===== src/rtl/alu_issue_ctrl.sv =====
// rtl/alu_issue_ctrl.sv - MIPS ALU issue/result controller: decode into a registered issue stage, capture ALU result into a registered result stage.
// Optional overflow trapping for ADD/ADDI/SUB is enabled by defining ALU_OVF_TRAP_EN.
module alu_issue_ctrl #(
  parameter int RESET_PC_UNUSED = 0
) (
  input  logic        clk,
  input  logic        rst_n,
  input  logic        in_valid,
  output logic        in_ready,
  input  logic [31:0] instr,
  input  logic [31:0] pc,
  input  logic [31:0] rs_data,
  input  logic [31:0] rt_data,
  output logic [31:0] alu_a,
  output logic [31:0] alu_b,
  output logic [3:0]  alu_aluc,
  input  logic [31:0] alu_y,
  input  logic        alu_zero,
  input  logic        alu_overflow,
  output logic        out_valid,
  input  logic        out_ready,
  output logic        wb_we,
  output logic [4:0]  wb_rd,
  output logic [31:0] wb_data,
  output logic        br_taken,
  output logic [31:0] br_target,
  output logic        exc_ovf,
  output logic        exc_ill
);

  if (RESET_PC_UNUSED != 0) begin : g_reserved
  end

  logic [5:0]  op, funct;
  logic [4:0]  f_rs, f_rt, f_rd, shamt;
  logic [15:0] imm;
  logic [31:0] sext_imm, zext_imm;

  assign op       = instr[31:26];
  assign f_rs     = instr[25:21];
  assign f_rt     = instr[20:16];
  assign f_rd     = instr[15:11];
  assign shamt    = instr[10:6];
  assign funct    = instr[5:0];
  assign imm      = instr[15:0];
  assign sext_imm = {{16{imm[15]}}, imm};
  assign zext_imm = {16'b0, imm};

  logic [3:0]  d_aluc;
  logic [31:0] d_a, d_b, d_tgt;
  logic [4:0]  d_rd;
  logic        d_beq, d_bne, d_ill, d_we, d_ovf;

  always_comb begin
    d_aluc = 4'b0000;
    d_a    = 32'b0;
    d_b    = 32'b0;
    d_rd   = 5'b0;
    d_beq  = 1'b0;
    d_bne  = 1'b0;
    d_ill  = 1'b0;
    d_ovf  = 1'b0;
    case (op)
      6'h00: begin
        d_rd = f_rd;
        d_a  = rs_data;
        d_b  = rt_data;
        case (funct)
          6'h20: begin d_aluc = 4'b0000; d_ovf = 1'b1; end
          6'h21: d_aluc = 4'b0001;
          6'h22: begin d_aluc = 4'b0010; d_ovf = 1'b1; end
          6'h23: d_aluc = 4'b0011;
          6'h24: d_aluc = 4'b0100;
          6'h25: d_aluc = 4'b0101;
          6'h26: d_aluc = 4'b0110;
          6'h27: d_aluc = 4'b0111;
          6'h2A: d_aluc = 4'b1000;
          6'h2B: d_aluc = 4'b1001;
          6'h00: begin d_aluc = 4'b1010; d_a = {27'b0, shamt}; end
          6'h02: begin d_aluc = 4'b1011; d_a = {27'b0, shamt}; end
          6'h03: begin d_aluc = 4'b1100; d_a = {27'b0, shamt}; end
          6'h04: begin d_aluc = 4'b1010; d_a = {27'b0, rs_data[4:0]}; end
          6'h06: begin d_aluc = 4'b1011; d_a = {27'b0, rs_data[4:0]}; end
          6'h07: begin d_aluc = 4'b1100; d_a = {27'b0, rs_data[4:0]}; end
          default: begin
            d_ill = 1'b1;
            d_a   = 32'b0;
            d_b   = 32'b0;
          end
        endcase
      end
      6'h04, 6'h05: begin
        d_aluc = 4'b0011;
        d_a    = rs_data;
        d_b    = rt_data;
        d_beq  = (op == 6'h04);
        d_bne  = (op == 6'h05);
      end
      6'h08: begin d_aluc = 4'b0000; d_rd = f_rt; d_a = rs_data; d_b = sext_imm; d_ovf = 1'b1; end
      6'h09: begin d_aluc = 4'b0001; d_rd = f_rt; d_a = rs_data; d_b = sext_imm; end
      6'h0A: begin d_aluc = 4'b1000; d_rd = f_rt; d_a = rs_data; d_b = sext_imm; end
      6'h0B: begin d_aluc = 4'b1001; d_rd = f_rt; d_a = rs_data; d_b = sext_imm; end
      6'h0C: begin d_aluc = 4'b0100; d_rd = f_rt; d_a = rs_data; d_b = zext_imm; end
      6'h0D: begin d_aluc = 4'b0101; d_rd = f_rt; d_a = rs_data; d_b = zext_imm; end
      6'h0E: begin d_aluc = 4'b0110; d_rd = f_rt; d_a = rs_data; d_b = zext_imm; end
      6'h0F: begin d_aluc = 4'b1101; d_rd = f_rt; d_a = rs_data; d_b = zext_imm; end
      default: d_ill = 1'b1;
    endcase
  end

  // Branches and illegal ops never write; writes to $0 are suppressed too.
  assign d_we  = !d_ill && !d_beq && !d_bne && (d_rd != 5'd0);
  assign d_tgt = pc + 32'd4 + {sext_imm[29:0], 2'b00};

  logic        s1_valid, s2_valid, s2_free, load, adv;
  logic [4:0]  s1_rd;
  logic        s1_we, s1_beq, s1_bne, s1_ill;
  logic [31:0] s1_tgt;
  logic        trap;

  assign s2_free   = !s2_valid || out_ready;
  assign in_ready  = !s1_valid || s2_free;
  assign load      = in_valid && in_ready;
  assign adv       = s1_valid && s2_free;
  assign out_valid = s2_valid;

`ifdef ALU_OVF_TRAP_EN
  logic s1_ovf;
  always_ff @(posedge clk or negedge rst_n) begin
    if (!rst_n)    s1_ovf <= 1'b0;
    else if (load) s1_ovf <= d_ovf;
  end
  assign trap = s1_ovf && alu_overflow;
`else
  logic unused_ovf;
  assign unused_ovf = alu_overflow ^ d_ovf;
  assign trap       = 1'b0;
`endif

  always_ff @(posedge clk or negedge rst_n) begin
    if (!rst_n) begin
      s1_valid <= 1'b0;
      alu_a    <= 32'b0;
      alu_b    <= 32'b0;
      alu_aluc <= 4'b0;
      s1_rd    <= 5'b0;
      s1_we    <= 1'b0;
      s1_beq   <= 1'b0;
      s1_bne   <= 1'b0;
      s1_ill   <= 1'b0;
      s1_tgt   <= 32'b0;
    end else if (load) begin
      s1_valid <= 1'b1;
      alu_a    <= d_a;
      alu_b    <= d_b;
      alu_aluc <= d_aluc;
      s1_rd    <= d_rd;
      s1_we    <= d_we;
      s1_beq   <= d_beq;
      s1_bne   <= d_bne;
      s1_ill   <= d_ill;
      s1_tgt   <= d_tgt;
    end else if (adv) begin
      // Empty issue stage presents zero operands to the ALU.
      s1_valid <= 1'b0;
      alu_a    <= 32'b0;
      alu_b    <= 32'b0;
      alu_aluc <= 4'b0;
    end
  end

  always_ff @(posedge clk or negedge rst_n) begin
    if (!rst_n) begin
      s2_valid  <= 1'b0;
      wb_we     <= 1'b0;
      wb_rd     <= 5'b0;
      wb_data   <= 32'b0;
      br_taken  <= 1'b0;
      br_target <= 32'b0;
      exc_ovf   <= 1'b0;
      exc_ill   <= 1'b0;
    end else if (adv) begin
      s2_valid  <= 1'b1;
      wb_we     <= s1_we && !trap;
      wb_rd     <= s1_rd;
      wb_data   <= alu_y;
      br_taken  <= (s1_beq && alu_zero) || (s1_bne && !alu_zero);
      br_target <= s1_tgt;
      exc_ovf   <= trap;
      exc_ill   <= s1_ill;
    end else if (out_ready) begin
      s2_valid <= 1'b0;
    end
  end

endmodule


===== config.mk =====
export PLATFORM = ihp-sg13g2
export DESIGN_NAME = alu_issue_ctrl
export DESIGN_NICKNAME = d
export VERILOG_FILES = /design/src/rtl/alu_issue_ctrl.sv
export SDC_FILE = /design/constraint.sdc
export NUM_CORES = 1
export LEC_CHECK = 0
export ABC_AREA = 0
export BUFFER_PORTS_ARGS = -buffer_cell sg13g2_buf_4
export CORE_MARGIN = 35
export CORE_UTILIZATION = 57
export CTS_CLUSTER_DIAMETER = 150
export CTS_CLUSTER_SIZE = 5
export DETAILED_ROUTE_END_ITERATION = 7
export PLACE_DENSITY = 0.92
export SYNTH_ARGS = -nofsm -noshare
export SYNTH_HDL_FRONTEND = slang
export SYNTH_SLANG_ARGS = --single-unit

===== constraint.sdc =====
create_clock -name clk -period 2.6 [get_ports clk]
set_input_delay 0.39 -clock clk [delete_from_list [all_inputs] [get_ports clk]]
set_output_delay 0.39 -clock clk [all_outputs]
set_load 0.01 [all_outputs]

# ---- After elaboration in Yosys (flattened, before gate mapping)
# Index checks and enable logic that the tools add are counted.
dict set report word_totals {
  regBits 183
  input_bits 166
  output_inout_bits 143
  wordCells 97
}
dict set report op_classes {
  add_sub_neg 2
  n_eq_ne 25
  n_mux 20
  reduce_logical 33
}
# cell n
set op_table {}
lappend op_table {{2-to-1 mux 32 bit} 4}
lappend op_table {{one-hot mux 32 bit (4 select lines)} 1}
lappend op_table {{one-hot mux 32 bit (3 select lines)} 1}
lappend op_table {{one-hot mux 32 bit (2 select lines)} 1}
lappend op_table {{equality test 6 bit (second input constant)} 10}
lappend op_table {{equality test 6 x 4 -> 1 bit (second input constant)} 8}
lappend op_table {{one-hot mux 4 bit (12 select lines)} 1}
lappend op_table {{one-hot mux 4 bit (9 select lines)} 1}
lappend op_table {{adder 32 x 3 -> 32 bit (second input constant)} 1}
lappend op_table {{adder 32 bit} 1}
lappend op_table {{equality test 6 x 3 -> 1 bit (second input constant)} 5}
lappend op_table {{OR reduction 10 bit} 2}
lappend op_table {{OR reduction 16 bit} 1}
lappend op_table {{equality test 6 x 2 -> 1 bit (second input constant)} 2}
lappend op_table {{zero test 6 bit} 2}
lappend op_table {{one-hot mux 5 bit (2 select lines)} 1}
lappend op_table {{2-to-1 mux 4 bit} 2}
lappend op_table {{OR reduction 2 bit} 4}
lappend op_table {{OR reduction 4 bit} 2}
lappend op_table {{OR reduction 8 bit} 1}
lappend op_table {{logical AND 1 bit} 7}
lappend op_table {{2-to-1 mux 1 bit} 7}
lappend op_table {{zero test 1 bit} 6}
lappend op_table {{OR reduction 3 bit} 2}
lappend op_table {{4 further kinds} 7}

# ---- Longest topological paths before layout
# Gate-level depths: netlist of the first run.
dict set report depth {
  word_depth 8
  depth_mapped 12
  mapped_depth_nobuf 9
}

# ---- Worst setup path before layout of the first run
# Ideal clock, no wire load.
dict set report synth_timing {
  kind {input to register}
  startpoint {in instr[12]}
  endpoint {reg s1_tgt[31]}
  setup_ps 121
  arrival_time_ps 1794
  required_time_ps 2479
  setup_slack_ps 685
  path_stages 11
  path_cell_list {buf_8 xnor2_1 mux2_1 a22oi_1 o21ai_1 a221oi_1 a221oi_1 buf_4 nor3_1 mux2_1 nand2b_1}
}
dict set report synth_via {
  elab_chain_len 1
}
# element line
set synth_rtl {}
lappend synth_rtl {{from (decl)} 10} ;# input logic [31:0] instr,
lappend synth_rtl {{adder 32 bit} 113} ;# assign d_tgt = pc + 32'd4 + {sext_imm[29:0], 2'b00};
lappend synth_rtl {{to (signal assigned)} 162} ;# s1_tgt <= d_tgt;
lappend synth_rtl {{to (decl)} 118} ;# logic [31:0] s1_tgt;
# No other way between the ends.
# A chain may end at the register's enable or synchronous reset.

# ---- Final worst setup path of the first run
dict set report layout_timing {
  startpoint {in pc[14]}
  endpoint {reg s1_tgt[31]}
}
dict set report layout_via {
  elab_chain_len 2
}
# element line
set layout_rtl {}
lappend layout_rtl {{from (decl)} 11} ;# input logic [31:0] pc,
lappend layout_rtl {{adder 32 x 3 -> 32 bit} 113}
lappend layout_rtl {{adder 32 bit} 113}
# No other way between the ends.

==> impl_metrics.yaml, run 1 <==
clock_tree:
  cts_root_buffer: "buf_8"
  cts_setup_buffers: 0
  post_cts_resized: 0
  cts.sinks: 183
  cts_made_buffers: 49
  h-tree-depth: 5
  clock_path_buffers: 3
  postCtsHoldBufs: 0
  clk_pin_slew_ns: 0.03
  clk_latency_ns: 0.37
  cts_tree: "built"
power:
  swShare_pct: 19.1
  pwr-share-comb_pct: 14.6
  p_clk_share_pct: 32.6
  ir_drop_mv: 9.00
  leakagePower_uw: 0.624
  pwr-share-seq_pct: 52.8
  p_sw_uw: 1600
  intPower_uw: 6780
  p_per_area_nw_per_um2: 363
die:
  tapCellCount: 0
  chipHeight_um: 244
  dieArea_um2: 59400
  rows: 45
  start_util_pct: 58.4
  io-pin-count: 309
  core_um2: 29500
  die_x_um: 244
final_layout:
  final_common_cell: "buf_4"
  areaGrowthSynthToFinish_pct: 34.1
  drive_gt1_share_pct: 26.6
  diodes: 0
  nNetsFinal: 1514
  layout_common_cells: "buf_4 (301), dfrbpq_1 (183), nand2_1 (105)"
  final_cells: 1355
min_path:
  min_from: "rs_data[15]"
  hold_depth: 3
  holdPathEnd: "alu_a[15]$_DFFE_PN0P_"
  min_path_type: "in2reg"
routing:
  via_per_inst: 6.41
  firstDrtPassIters: 7
  initialDrtViolationCount: 587
  wl_per_cell_um: 34.9
  wirelength_um: 47200
  ant_nets: 0
  num_vias: 8692
  drc: 0
global_routing:
  grt_use_total_pct: 10.2
  grt_pass1_vias: 8564
  grt_max_degree: 17
  overflow: 0
  grt_pass1_wl_um: 67300
  grt_antenna_before_repair: 0
timing:
  timing.hold.ws_ns: 0.194
  max_slew_margin_pct: 83.9
  post-route-period-util_pct: 73.2
  fin_crit_ns: 1.90
  hold_viol_final: 0
  tightest_slew_ns: 0.404
  finalSetupTns_ns: 0
  finalClockSkew_ns: 0.00596
  slew_violations: 0
  clock.fmax_mhz: 525
  fin_ws_ns: 0.696
  drv_fanout: 1
  report.final.setup_viol: 0
  rsz0062_at_grt: "false"
critical_path:
  timing.rr.start: "s1_valid$_DFFE_PN0P_"
  crit_arrival_ns: 2.16
  path_class: "in2reg"
  end_kind: "register"
  start_kind: "primary input"
  rr_worst_depth: 7
  reg2reg_slack_ns: 1.00
  cp_max_fo: 8
  crit-reg2reg-capture: "alu_b[6]$_DFFE_PN0P_"
  cp.required_ns: 2.86
flow_run:
  drv_cap: 0
synth:
  synthesis.area_um2: 17200
  syn-num-nets: 1137
  syn_avg_cell_area_um2: 17.7
  yosysSeqAreaShare_pct: 52.1
  ys_types: 34
  ys_warn_count: 1
  netlist_instances: 971
  synth_seq_cells: 183
place:
  hpwl_um: 38700
  place_ws_ns: 0.353
  numPortBuffers: 301
  dp.cells: 1297
  globalplace.congestion: 0.606
run_status:
  outcome: "complete, but fails checks"
  violations: "fanout limit"
[power groups by stage]
stage	combinational, µW	clock (µW)	sequential [µW]
after CTS	1240	2750	4430
after detailed placement	1230	0	4450
final	1230	2730	4420
after floorplan	499	0	4470
after global placement	1200	0	4440
after global routing	1330	2860	4450
[cell families after synthesis]
group,share of synthesized area [%]
buffers and inverters,6.68
other,0.0422
multiplexers,9.18
AND/OR/NAND/NOR,14.0
flip-flops,52.1
AO/OA/AOI/OAI,13.8
XOR/XNOR,4.22
[metal layers]
layer | vias up | wire length (µm) | global-route usage, %
Metal5 | - | 0 | 0
Metal4 | 0 | 2390 | 0.490
Metal3 | 367 | 21300 | 16.3
Metal2 | 4050 | 23500 | 24.9
Metal1 | 4275 | - | -
[worst max path at each step]
stage                         start                      to  slack [ns]  depth (start not counted)
final                        pc[14]  s1_tgt[31]$_DFFE_PN0P_        0.70                         11
after global routing      instr[12]  s1_tgt[27]$_DFFE_PN0P_        0.61                         12
after CTS                    pc[14]  s1_tgt[31]$_DFFE_PN0P_        0.76                         11
after detailed placement     pc[14]  s1_tgt[31]$_DFFE_PN0P_        0.35                         11
after global placement       pc[14]  s1_tgt[31]$_DFFE_PN0P_        0.38                         11
after floorplan           instr[12]  s1_tgt[31]$_DFFE_PN0P_        0.69                         11
[per-stage QoR]
stage / util (%) / total power, µW / area, µm²
4_1_cts: 78.3 / 8410 / 23100
2_1_floorplan: - / 4970 / 17200
5_1_grt: 78.3 / 8640 / 23100
3_5_place_dp: 73.0 / 5680 / 21500
6_report: 78.3 / 8380 / 23100
3_3_place_gp: 73.0 / 5640 / 21500
[sequential cells by signal, summed over array words and instances, names as in the netlist]
signal	flops
alu_a	32
exc_ill	1
s1_valid	1
s1_beq	1
s1_rd	5
s1_tgt	32
wb_data	32
alu_aluc	4
s1_we	1
br_target	32
s1_bne	1
br_taken	1
wb_we	1
s1_ill	1
out_valid	1
alu_b	32
wb_rd	5
[cell usage after synthesis]
cell | instances | area [µm²]
nand4_1 | 9 | 98.0
nand2_1 | 105 | 762
and2_1 | 24 | 218
and4_1 | 3 | 43.5
a22oi_1 | 71 | 770
nand3b_1 | 4 | 50.8
o21ai_1 | 97 | 880
mux2_1 | 87 | 1580
nor4_2 | 2 | 43.5
buf_16 | 1 | 45.4
nor3_2 | 1 | 16.3
xor2_1 | 15 | 218
or2_1 | 9 | 81.6
or4_1 | 5 | 72.6
nand2b_1 | 17 | 154
buf_2 | 19 | 172
nor2_1 | 37 | 269
inv_1 | 56 | 305
nand3_1 | 22 | 200
nor4_1 | 7 | 76.2
buf_8 | 9 | 212
nor2b_1 | 6 | 54.4
and3_1 | 7 | 88.9
tielo | 1 | 7.26
a21oi_1 | 44 | 399
or3_1 | 3 | 38.1
a21o_1 | 10 | 127
buf_1 | 51 | 370
xnor2_1 | 35 | 508
dfrbpq_1 | 183 | 8960
a221oi_1 | 13 | 189
buf_4 | 3 | 43.5
nor3_1 | 13 | 118
nor2_2 | 2 | 21.8
[critical path, stage by stage]
cell      delay [ns]
buf_4           0.09
xnor2_1         0.18
mux2_1          0.21
a22oi_1         0.18
o21ai_1         0.12
a221oi_1        0.25
a221oi_1        0.14
buf_1           0.17
nor3_1          0.16
mux2_1          0.19
nand2b_1        0.07
[layout make-up]
| type | instances | area [µm²] |
|---|---|---|
| timing repair buffer | 409 | 5160 |
| inverter | 56 | 305 |
| clock buffer | 49 | 1500 |
| multi-input combinational | 648 | 7080 |
| clock inverter | 9 | 49.0 |
| tie | 1 | 7.26 |
| sequential | 183 | 8960 |
| fill | 1109 | 6400 |
Power figures use the tool's default switching activity.
==> run 2: changes to the inputs <==
--- a/config.mk
+++ b/config.mk
@@ -8,11 +8,11 @@
 export ABC_AREA = 0
 export BUFFER_PORTS_ARGS = -buffer_cell sg13g2_buf_4
 export CORE_MARGIN = 35
-export CORE_UTILIZATION = 57
+export CORE_UTILIZATION = 48
 export CTS_CLUSTER_DIAMETER = 150
 export CTS_CLUSTER_SIZE = 5
 export DETAILED_ROUTE_END_ITERATION = 7
-export PLACE_DENSITY = 0.92
+export PLACE_DENSITY = 0.83
 export SYNTH_ARGS = -nofsm -noshare
 export SYNTH_HDL_FRONTEND = slang
 export SYNTH_SLANG_ARGS = --single-unit
==> constraint.sdc (replaced) <==
create_clock -name clk -period 1.6 [get_ports clk]
set_input_delay 0.24 -clock clk [delete_from_list [all_inputs] [get_ports clk]]
set_output_delay 0.24 -clock clk [all_outputs]
set_load 0.01 [all_outputs]
==> impl_metrics.yaml, run 2 (synthesis results as in run 1) <==
routing:
  ant_nets: 0
  wl_metal4_um: 1960
  wl_per_cell_um: 32.7
  wirelength_metal2_um: 25100
  drc: 0
  wl_metal3_um: 22300
  num_vias: 9096
  wirelength_um: 49400
  firstDrtPassIters: 4
  via_per_inst: 6.03
  initialDrtViolationCount: 513
timing:
  max_slew_margin_pct: 74.8
  report.final.setup_viol: 0
  post-route-period-util_pct: 91.1
  fin_ws_ns: 0.142
  timing.hold.ws_ns: 0.0443
  slew_violations: 0
  clock.fmax_mhz: 686
  drv_fanout: 1
  fin_crit_ns: 1.46
  hold_viol_final: 0
  finalSetupTns_ns: 0
  finalClockSkew_ns: 0.00669
  tightest_slew_ns: 0.633
  rsz0062_at_grt: "false"
min_path:
  min_path_type: "in2reg"
global_routing:
  grt.busiest_layer: "Metal2"
  grt_util_metal3_pct: 15.1
  grt_pass1_vias: 9215
  grt_antenna_before_repair: 0
  use_metal4_pct: 0.237
  metal2_usage_pct: 22.7
  grt_use_total_pct: 9.33
  grt_max_degree: 17
  grt_pass1_wl_um: 71300
  overflow: 0
critical_path:
  path_class: "in2reg"
  cp.required_ns: 1.84
  crit_top_cell: "mux2_1"
  cp_max_fo: 4
  worst_path_max_delay_cell: "mux2_1"
  crit_chain: "buf_4 -> xnor2_1 -> mux2_1 -> a22oi_1 -> buf_1 -> or3_1 -> nor4_1 -> a221oi_1 -> buf_2 -> mux2_1 -> xor2_1 -> o21ai_1"
  start_kind: "primary input"
  end_kind: "register"
  critPathMaxStageDelay_ns: 0.19
  crit_arrival_ns: 1.70
  critPathTopFamily: "multiplexers"
  cp_num_buf_inv: 3
clock_tree:
  cts.sinks: 183
  clk_latency_ns: 0.37
  clock_path_buffers: 3
  clk_pin_slew_ns: 0.03
  h-tree-depth: 5
  cts_tree: "built"
  cts_made_buffers: 49
  cts_root_buffer: "buf_8"
  postCtsHoldBufs: 0
final_layout:
  drive_gt1_share_pct: 26.9
  final_cell_area_um2: 24500
  layout_common_cells: "buf_4 (306), buf_1 (214), dfrbpq_1 (183)"
  diodes: 0
  final_common_cell: "buf_4"
  areaGrowthSynthToFinish_pct: 42.5
  nNetsFinal: 1667
  final_cells: 1508
  fillers: 1547
die:
  core_um2: 35000
  start_util_pct: 49.1
  die_x_um: 259
  rows: 49
  dieArea_um2: 67200
  tapCellCount: 0
  chipHeight_um: 259
  io-pin-count: 309
place:
  hpwl_um: 41300
  numPortBuffers: 301
  globalplace.congestion: 0.607
  dp.cells: 1447
  place_ws_ns: -0.334
  post_dp_cell_area_um2: 22900
power:
  leakagePower_uw: 0.885
  ir_drop_mv: 6.83
  p_per_area_nw_per_um2: 563
run_status:
  violations: "fanout limit"
  outcome: "complete, but fails checks"
flow_run:
  drv_cap: 0
==> run 2: cell count changes in the layout (fill, tap and decap cells not counted), sizes merged <==
cell / delta
buf: +153
==> run 2: layout make-up <==
class	instances	area, µm²	area share [%]
Clock inverter	9	49.0	0.200
Clock buffer	49	1500	6.14
Tie cell	1	7.26	0.0296
Inverter	56	305	1.24
Sequential cell	183	8960	36.6
Timing Repair Buffer	562	6580	26.9
Multi-Input combinational cell	648	7090	28.9
==> run 2: stage by stage <==
stage	utilization, %	power [µW]
2_1_floorplan	-	8080
3_3_place_gp	65.4	9350
3_5_place_dp	65.4	9420
4_1_cts	69.9	13900
5_1_grt	69.9	14300
6_report	69.9	13800
==> run 2: metal layers <==
layer | part of all wire [%] | vias up
Metal1 | - | 4604
Metal4 | 4.0 | 2
Metal3 | 45 | 313
Metal5 | 0.0041 | -
Metal2 | 51 | 4177
==> run 2: worst register-to-register path: cells and delay by family, from the launching register on <==
| kind | cells | stage delay (ns) |
|---|---|---|
| AO/OA/AOI/OAI | 1 | 0.05 |
| AND/OR/NAND/NOR | 4 | 0.50 |
| flip-flops | 1 | 0.21 |
| buffers and inverters | 4 | 0.55 |
==> run 2: final timing paths <==
check	startpoint	endpoint	slack (ns)	depth (start not counted)
min	rs_data[24]	alu_a[24]$_DFFE_PN0P_	0.04	3
max reg2reg	s1_valid$_DFFE_PN0P_	s1_tgt[12]$_DFFE_PN0P_	0.17	9
min in group asynchronous	rst_n	wb_data[28]$_DFFE_PN0P_	0.23	2
max	pc[12]	s1_tgt[22]$_DFFE_PN0P_	0.14	12
min reg2reg	s1_tgt[15]$_DFFE_PN0P_	s1_tgt[15]$_DFFE_PN0P_	0.28	2
max in group asynchronous	rst_n	s1_tgt[23]$_DFFE_PN0P_	0.96	3
==> run 2: report_power, final <==
group          internal, µW  switching [µW]
combinational          1190             978
sequential             6960             227
clock                  2980            1460
total                 11100            2670
==> run 2: what timing repair did <==
action                     in CTS  in global routing
setup buffers                   0                  3
resized for setup               0                  2
setup endpoints to repair       0                  4
